$ cat src/rtl/mult4_controller.sv
// Moore sequencer for the 4x4 multiplier datapath: load operands, clear the accumulator,
// step the four 2x2 partial products with shift/accumulate control, then hold done.
module mult4_controller #(
    parameter logic        SEL_HI      = 1'b0,
    parameter int unsigned DONE_CYCLES = 1     // valid range 1..15
) (
    input  logic clk,
    input  logic rst,
    input  logic start,
    output logic ld1,
    output logic acc_clr,
    output logic ld2,
    output logic s0,
    output logic s1,
    output logic s2,
    output logic busy,
    output logic done
);

    localparam logic [2:0] StIdle = 3'd0;
    localparam logic [2:0] StLoad = 3'd1;
    localparam logic [2:0] StPpHh = 3'd2;
    localparam logic [2:0] StPpHl = 3'd3;
    localparam logic [2:0] StPpLh = 3'd4;
    localparam logic [2:0] StPpLl = 3'd5;
    localparam logic [2:0] StDone = 3'd6;

    localparam logic [3:0] DoneLast = 4'(DONE_CYCLES - 1);

    logic [2:0] state_q, state_d;
    logic [3:0] done_cnt_q, done_cnt_d;

    always_ff @(posedge clk) begin
        if (rst) begin
            state_q    <= StIdle;
            done_cnt_q <= 4'd0;
        end else begin
            state_q    <= state_d;
            done_cnt_q <= done_cnt_d;
        end
    end

    always_comb begin
        state_d    = state_q;
        done_cnt_d = done_cnt_q;
        case (state_q)
            StIdle: begin
                done_cnt_d = 4'd0;
                if (start) begin
                    state_d = StLoad;
                end
            end
            StLoad: state_d = StPpHh;
            StPpHh: state_d = StPpHl;
            StPpHl: state_d = StPpLh;
            StPpLh: state_d = StPpLl;
            StPpLl: begin
                state_d    = StDone;
                done_cnt_d = 4'd0;
            end
            StDone: begin
                if (done_cnt_q == DoneLast) begin
                    state_d    = StIdle;
                    done_cnt_d = 4'd0;
                end else begin
                    done_cnt_d = done_cnt_q + 4'd1;
                end
            end
            // Unused encoding recovers to idle.
            default: begin
                state_d    = StIdle;
                done_cnt_d = 4'd0;
            end
        endcase
    end

    // Outputs decoded from state alone, so start never reaches them combinationally.
    always_comb begin
        ld1     = 1'b0;
        acc_clr = 1'b0;
        ld2     = 1'b0;
        s0      = SEL_HI;
        s1      = SEL_HI;
        s2      = 1'b0;
        busy    = 1'b1;
        done    = 1'b0;
        case (state_q)
            StIdle: busy = 1'b0;
            StLoad: begin
                ld1     = 1'b1;
                acc_clr = 1'b1;
            end
            StPpHh: ld2 = 1'b1;
            StPpHl: begin
                ld2 = 1'b1;
                s1  = ~SEL_HI;
                s2  = 1'b1;
            end
            StPpLh: begin
                ld2 = 1'b1;
                s0  = ~SEL_HI;
            end
            StPpLl: begin
                ld2 = 1'b1;
                s0  = ~SEL_HI;
                s1  = ~SEL_HI;
                s2  = 1'b1;
            end
            StDone: done = 1'b1;
            default: busy = 1'b0;
        endcase
    end

endmodule
$ cat config.mk
export PLATFORM = ihp-sg13g2
export DESIGN_NAME = mult4_controller
export DESIGN_NICKNAME = d
export VERILOG_FILES = /design/src/rtl/mult4_controller.sv
export SDC_FILE = /design/constraint.sdc
export NUM_CORES = 1
export LEC_CHECK = 0
export ABC_AREA = 0
export BUFFER_PORTS_ARGS = -buffer_cell sg13g2_buf_2
export CAP_MARGIN = 20
export CORE_AREA = 20 20 83 86
export CTS_CLUSTER_DIAMETER = 40
export CTS_CLUSTER_SIZE = 6
export DETAILED_ROUTE_END_ITERATION = 12
export DIE_AREA = 0 0 103 106
export SLEW_MARGIN = 20
export SYNTH_ARGS = -nofsm -noshare
export SYNTH_HDL_FRONTEND = slang
export SYNTH_SLANG_ARGS = --single-unit
$ cat constraint.sdc
create_clock -name clk -period 0.9 [get_ports clk]
set_clock_uncertainty 0.15 [all_clocks]
set_input_delay 0.09 -clock clk [delete_from_list [all_inputs] [get_ports clk]]
set_output_delay 0.09 -clock clk [all_outputs]
set_load 0.03 [all_outputs]
### Yosys cells after proc, flatten, opt, wreduce, memory -nomap -nowiden

Cells that the tools add are included.

| cells by class | value |
|---|---|
| $add $sub $neg | 1 |
| multiply operators | 0 |
| div/mod/pow operators | 0 |
| $lt $le $gt $ge | 0 |
| equality and inequality tests | 8 |
| shifts and indexed selects | 0 |
| mux-type cells | 11 |
| bitwise gates (word level) | 0 |
| reductions and logical operators | 8 |

Operators with widths:

| operator | number |
|---|---|
| case mux 3 bit (7 select lines) | 1 |
| == test 3 bit (second input constant) | 3 |
| case mux 4 bit (2 select lines) | 1 |
| OR reduction 4 bit | 2 |
| == test 3 x 2 -> 1 bit (second input constant) | 2 |
| two-way mux 1 bit | 6 |
| two-way mux 3 bit | 2 |
| OR reduction 6 bit | 1 |
| adder 4 x 1 -> 4 bit (second input constant) | 1 |
| zero test 4 bit | 1 |
| two-way mux 4 bit | 1 |
| != test 2 bit (second input constant) | 2 |
| OR reduction 2 bit | 2 |
| == test 3 x 1 -> 1 bit (second input constant) | 1 |
| zero test 3 bit | 1 |
| AND reduction 2 bit | 1 |

| storage, ports and cells | value |
|---|---|
| bits in registers | 7 |
| bits in latches | 0 |
| memory bits (writable) | 0 |
| bits in read-only memories | 0 |
| input port bits | 3 |
| output and inout bits | 8 |
| memories kept | 0 |

### Longest topological paths before layout

Gate-level depths: netlist of run 1.

| logic depth | value |
|---|---|
| depth after elaboration | 3 |
| gate-level depth with buffers | 5 |
| mapped depth without buffers | 4 |

### Worst setup path before layout of run 1

No wires, ideal clock.

| path | value |
|---|---|
| kind | reg-to-output |
| from | register state_q[2] |
| to | output s2 |
| data arrival time | 0.955 ns |
| data required time | 0.660 ns |
| slack | -0.295 ns |
| cell stages (with the launch flop) | 5 |
| path buffers | 2 |
| path through | dfrbpq_1 > buf_8 > xor2_1 > and2_1 > buf_1 |

| between the ends | value |
|---|---|
| word-level cells in the longest chain between the ends | 3 |
| elaborated cells between the ends (all ways) | 4 |
| classes of those cells | eq/ne (2); mux (1); reduce/logical (1) |

Ends and longest elaborated chain:

| item | RTL line | text |
|---|---|---|
| from (decl) | 30 | `logic [2:0] state_q, state_d;` |
| from (signal assigned) | 35 | `state_q <= StIdle;` |
| from (signal assigned) | 38 | `state_q <= state_d;` |
| == test 3 bit or == test 3 x 2 -> 1 bit (tied branches) | -- |  |
| OR reduction 2 bit (no line) (*) | -- |  |
| two-way mux 1 bit (*) | -- |  |
| to (decl) | 15 | `output logic s2,` |

Every way passes the cells marked *; elsewhere a longest branch is shown, timed or not.

### Worst setup path after layout of run 1

| path | value |
|---|---|
| from | register state_q[2] |
| to | output acc_clr |

| between the ends | value |
|---|---|
| word-level cells in the longest chain between the ends | 2 |

Ends and longest elaborated chain:

| item | RTL line | text |
|---|---|---|
| == test 3 x 1 -> 1 bit | 87 | `case (state_q)` |
| two-way mux 1 bit | 87 |  |
| to (decl) | 11 | `output logic acc_clr,` |

Every way passes these cells.

==> impl_results.md, run 1 <==
* Reg-to-Reg Start: state_q[1]
* Post-Synthesis Cells at 55
* Net count, final at 101
* Final max-slew violation count at 0
* Worst-path maximum fanout at 6
* Top delay family on crit path: buffers and inverters
* Inserted Clock Buffers at 3
* Arr. time, crit path at 0.79 ns
* Drt pass-1 iters at 3
* Synth cell count leaders: 7 x a21oi_1, 7 x dfrbpq_1, 7 x nor2_1
* FP Rows at 16
* Pre-CTS setup slack at -0.0685 ns
* Status: finished with violations
* Hold Vio Cnt, Final at 0
* Worst Tran Pin Value at 0.159 ns
* Initial antenna violation count at 0
* Placed instance count at 81
* Fmax at 973 MHz
* First-pass GRT wire length at 2.82 mm
* Chip Height at 106 um
* Post-synthesis register bit count at 7
* ANT cells at 0
* Post-synth top flop: dfrbpq_1
* Max Cap Violations at 0
* Num ports at 11
* Clk Latency, worst-skew pair at 0.15 ns
* Global placer's final weighted congestion at 0.488
* Failing checks: setup timing
* Largest net degree at the start of global routing at 8
* RSZ-0062 raised after global routing: yes
* P&R area growth vs syn at 71.0%
* Vias in the first global route at 515
* Syn avg cell area at 14.4 sq um
* R2R cell count at 6
* Worst-path clk slew at 0.05 ns
* # DRC at 0
* Yosys warnings at 1
* Die area at 10,900 sq um
* Vias at 473
* Kind of critical path: reg -> out
* Relative slew slack at 93.7%
* N_taps at 0
* Fraction of layout cells with a size suffix above 1 at 36.1%
* Yosys top cell area share at 43.2%
* Avg WL per Cell at 18.0 um
* Worst path slowest cell: dfrbpq_2
* Netlist cell types at 16
* Crit-path cells: buf_1 > buf_8 > nor3_2 > buf_8
* Critical Path Stages at 4
* Crit path launch type: flip-flop
* Sequential share of the synthesized area at 43.2%
* Tcrit/Tclk final at 114%
* PwrDens at 579 nW/um^2
* Dominant cells by area after synthesis: dfrbpq_1 43%, a21oi_1 8.0%, nor2_1 6.4%
* Crit path from: state_q[2]
* Max incr delay on CP at 0.20 ns
* Final min period at 1.03 ns
* Final WL at 1.75 mm
* Port Buffer Count at 10
* TritonCTS clock tree: done
* Max-fanout violation count at 0
* Critical path destination: acc_clr
* Global route overflow at 0
* Fin util at 36.0%
* H-tree levels at 1
* Final std cells w/o fill at 97
* Post-synth top area cell: dfrbpq_1
* Std-Cell Core Area at 3770 sq um
* Num Clock Sinks at 7
* Worst Setup End Kind: output port
* Initial core utilization at 21.1%
* Reg2reg setup slack at -0.10 ns
* CTS Buffer Depth at 2
* Dpl hpwl at 1.20 mm
* Post-DR vias/cell at 4.88
* Worst R2R End: done_cnt_q[3]
* Mapped Area at 795 sq um
* WP data required at 0.66 ns
* CTS root buf: buf_2
* Antenna-violating nets left at 0
* Die W at 103 um
* Leakage at 163 nW
* Tot GR Track Use at 2.36%
* 1st-iter DRT viols at 18
* Top cell by count, worst path: buf_8
* Final setup margin at -0.128 ns
* VDD IR max at 2.31 mV
* Worst Path Buf+Inv at 3
* Type of the tightest min-delay check: in -> reg
* Final setup vio count at 13
==> how the worst min path moves through the flow <==
stage               startpoint            end  slack (ns)  depth (start not counted)
floorplan                  rst  done_cnt_q[1]      -0.007                          1
global placement           rst  done_cnt_q[3]        0.12                          2
detailed placement         rst  done_cnt_q[1]        0.11                          2
CTS                      start     state_q[0]        0.07                          3
global route             start     state_q[0]        0.09                          3
finish                   start     state_q[0]        0.08                          3
==> worst register-to-register path: stages, from the launching register on <==
cell	delay, ns
dfrbpq_2	0.20
buf_2	0.09
nand3b_1	0.09
buf_4	0.10
nor2_1	0.09
nand3b_1	0.09
a21oi_1	0.07
==> final cells by class <==
type	count	area, sq um
fill	246	2410
timing repair buffer	36	492
multi-input combinational	40	417
sequential	7	348
tie	7	50.8
clock buffer	3	27.2
inverter	3	18.1
clock inverter	1	5.44
==> logic make-up after synthesis <==
group,Yosys count,share of synthesized area (%)
and+or+nand+nor,27,30.6
buffers and inverters,7,9.82
xor gates and xnor gates,1,1.83
DFF,7,43.2
AOI/OAI and AO/OA,12,13.7
other,1,0.913
==> repair_timing <==
action,in CTS,in global routing
setup endpoints to repair,14,15
setup buffers,9,3
hold buffers,1,0
pin swaps,3,7
endpoints found under the hold margin,5,0
resized for setup,23,8
==> placed cells by master, fill, tap and decap left out, drive strengths merged <==
cell type | netlist | layout
inv | 3 | 4
nor4 | 2 | 2
nor2b | 4 | 4
nor3 | 4 | 4
tiehi | 1 | 7
dfrbpq | 7 | 7
nand3 | 1 | 1
nor2 | 7 | 7
nand2 | 2 | 2
dlygate4sd3 | 0 | 1
xor2 | 1 | 1
buf | 4 | 38
nand3b | 3 | 3
and2 | 4 | 4
o21ai | 5 | 5
a21oi | 7 | 7
==> metrics by stage <==
stage / power [mW] / cell area [sq um] / setup TNS [ns] / hold slack (ns)
6_report: 0.786 / 1360 / -1.24 / 0.0801
5_1_grt: 0.818 / 1360 / -1.95 / 0.0879
2_1_floorplan: 0.532 / 876 / -0.572 / -0.00728
3_3_place_gp: 0.561 / 1010 / -0.144 / 0.121
4_1_cts: 0.768 / 1290 / -1.12 / 0.0741
3_5_place_dp: 0.563 / 1010 / -0.250 / 0.114
==> state kept, by name, summed over array words and instances, names as in the netlist <==
signal / cells
done_cnt_q: 4
state_q: 3
==> metal layers <==
metal,vias up,global-route usage [%],wire [um]
Metal1,265,-,-
Metal3,5,3.79,779
Metal2,203,5.98,956
Metal4,0,0,13
Metal5,-,0,0
==> power by group <==
| part | internal (mW) | switching (mW) |
|---|---|---|
| clock | 0.0692 | 0.0760 |
| combinational | 0.110 | 0.0914 |
| sequential | 0.434 | 0.00553 |
| total | 0.613 | 0.173 |
Power figures use the tool's default switching activity.
==> run 2: changes to the inputs <==
==> constraint.sdc (replaced) <==
create_clock -name clk -period 0.9 [get_ports clk]
set_clock_uncertainty 0.15 [all_clocks]
set_input_delay 0.18 -clock clk [delete_from_list [all_inputs] [get_ports clk]]
set_output_delay 0.18 -clock clk [all_outputs]
set_load 0.03 [all_outputs]
==> run 2 against run 1 <==
The flow still finishes with violations (setup timing). Power fell by 1.8%. Count of clock-buffer cells in the layout unchanged. Final area increased by 3.1%. Utilization up 1.1 points. Routed wire length is 5.1% higher. Via count grew 0.63%. Sequential cell count stayed put. Clock power shrank 3%.
==> impl_results.md, run 2 (same netlist as run 1, synthesis figures left out) <==
* Status: finished with violations
* Failing checks: setup timing
* Most frequent cells in the layout: 21 x buf_1, 11 x buf_2, 11 x buf_8, 7 x tiehi
* Arr. time, crit path at 0.77 ns
* R2R cell count at 6
* Max-fanout violation count at 0
* Die area at 10,900 sq um
* Post-route cell area at 1400 sq um
* Metal4 WL at 20 um
* Final WL at 1.84 mm
* Kind of critical path: reg -> out
* Antenna-violating nets left at 0
* Fmax at 907 MHz
* Tcrit/Tclk final at 123%
* Clk Latency, worst-skew pair at 0.15 ns
* Metal3 Routed Length at 831 um
* CTS root buf: buf_2
* Worst-path clk slew at 0.05 ns
* RSZ-0062 raised after global routing: yes
* Worst Setup End Kind: output port
* First-pass GRT wire length at 2.80 mm
* 1st-iter DRT viols at 29
* Initial antenna violation count at 0
* Vias in the first global route at 482
* Worst-path maximum fanout at 5
* Most common cell after layout, fill and taps aside: buf_1
* Max reg flops at 4
* Largest regs: done_cnt_q: 4 flops, state_q: 3 flops
* Global placer's final weighted congestion at 0.505
* Drt pass-1 iters at 2
* Crit path launch type: flip-flop
* Worst Min Path Start: rst
* Hold-fix buffers, CTS at 0
* CTS Buffer Depth at 2
* Num Clock Sinks at 7
* Tot GR Track Use at 2.37%
* Max Cap Violations at 0
* Chip Height at 106 um
* Vias at 476
* Dpl hpwl at 1.26 mm
* VDD IR max at 3.66 mV
* Pre-CTS setup slack at -0.0599 ns
* Initial core utilization at 21.1%
* Final setup vio count at 13
* End of the worst hold path: done_cnt_q[1]
* H-tree levels at 1
* ANT cells at 0
* Hold Vio Cnt, Final at 0
* Final setup margin at -0.203 ns
* Worst Tran Pin Value at 0.149 ns
* Area post-placement at 1030 sq um
* Port Buffer Count at 10
* Wl on Metal2 at 987 um
* Inserted Clock Buffers at 3
* Biggest register: done_cnt_q
* Avg WL per Cell at 18.0 um
* Fraction of layout cells with a size suffix above 1 at 42.2%
* PwrDens at 552 nW/um^2
* Placed instance count at 85
* Largest net degree at the start of global routing at 8
* FP Rows at 16
* Relative slew slack at 94.1%
* Num ports at 11
* Net count, final at 106
* Top layer in use: Metal4
* TritonCTS clock tree: done
* Global route overflow at 0
* Leakage at 157 nW
* WP data required at 0.57 ns
* N_taps at 0
* Worst hold path depth at 2
* Reg2reg setup slack at -0.18 ns
* Post-DR vias/cell at 4.67
* Final min period at 1.10 ns
* Final max-slew violation count at 0
* Reg-to-Reg Start: state_q[0]
* Std-Cell Core Area at 3770 sq um
* Final std cells w/o fill at 102
* P&R area growth vs syn at 76.3%
* # DRC at 0
* Die W at 103 um
* Type of the tightest min-delay check: in -> reg
* Worst R2R End: done_cnt_q[1]
run 2: worst max-delay path by stage:
stage	endpoint	slack [ns]	start
after floorplan	s2	-0.30	state_q[1]
after global placement	done_cnt_q[3]	-0.06	state_q[0]
after detailed placement	state_q[2]	-0.06	state_q[1]
after CTS	s1	-0.21	state_q[1]
after global routing	s1	-0.25	state_q[1]
final	s1	-0.20	state_q[1]
run 2: critical path, stage by stage (launching register included):
cell and delay (ns):
dfrbpq_2 0.21, buf_2 0.08, xor2_1 0.11, and2_2 0.14, buf_8 0.09
run 2: what timing repair did:
item,4_1_cts,5_1_grt
setup buffers,6,7
resized for setup,18,20
cloned,0,0
endpoints found under the hold margin,0,0
pin swaps,5,7
setup endpoints to repair,14,15
run 2: report_power, final:
group | total (mW) | internal (mW) | switching, mW
clock network | 0.141 | 0.0691 | 0.0717
registers | 0.443 | 0.435 | 0.00838
logic | 0.189 | 0.0999 | 0.0887
total | 0.773 | 0.604 | 0.169
run 2: layout make-up:
type | count | area [sq um]
Fill cell | 257 | 2370
Tie cell | 7 | 50.8
Clock buffer | 3 | 27.2
Inverter | 3 | 27.2
Timing Repair Buffer | 41 | 499
Multi-Input combinational cell | 40 | 439
Clock inverter | 1 | 5.44
Sequential cell | 7 | 352
run 2: metrics by stage:
step                utilization [%]  hold slack (ns)  setup TNS, ns  total power, mW
finish                         37.1           0.0637          -2.05            0.773
global route                   37.1           0.0650          -2.73            0.806
CTS                            32.6           0.0479          -1.95            0.736
detailed placement             27.3            0.213         -0.439            0.571
global placement               27.3            0.204         -0.359            0.568
floorplan                         -           0.0827         -0.842            0.532
run 2: routing by layer:
metal / vias to the layer above / track usage, %
Metal5: - / 0
Metal3: 5 / 4.11
Metal1: 274 / -
Metal2: 197 / 5.52
Metal4: 0 / 0.0460
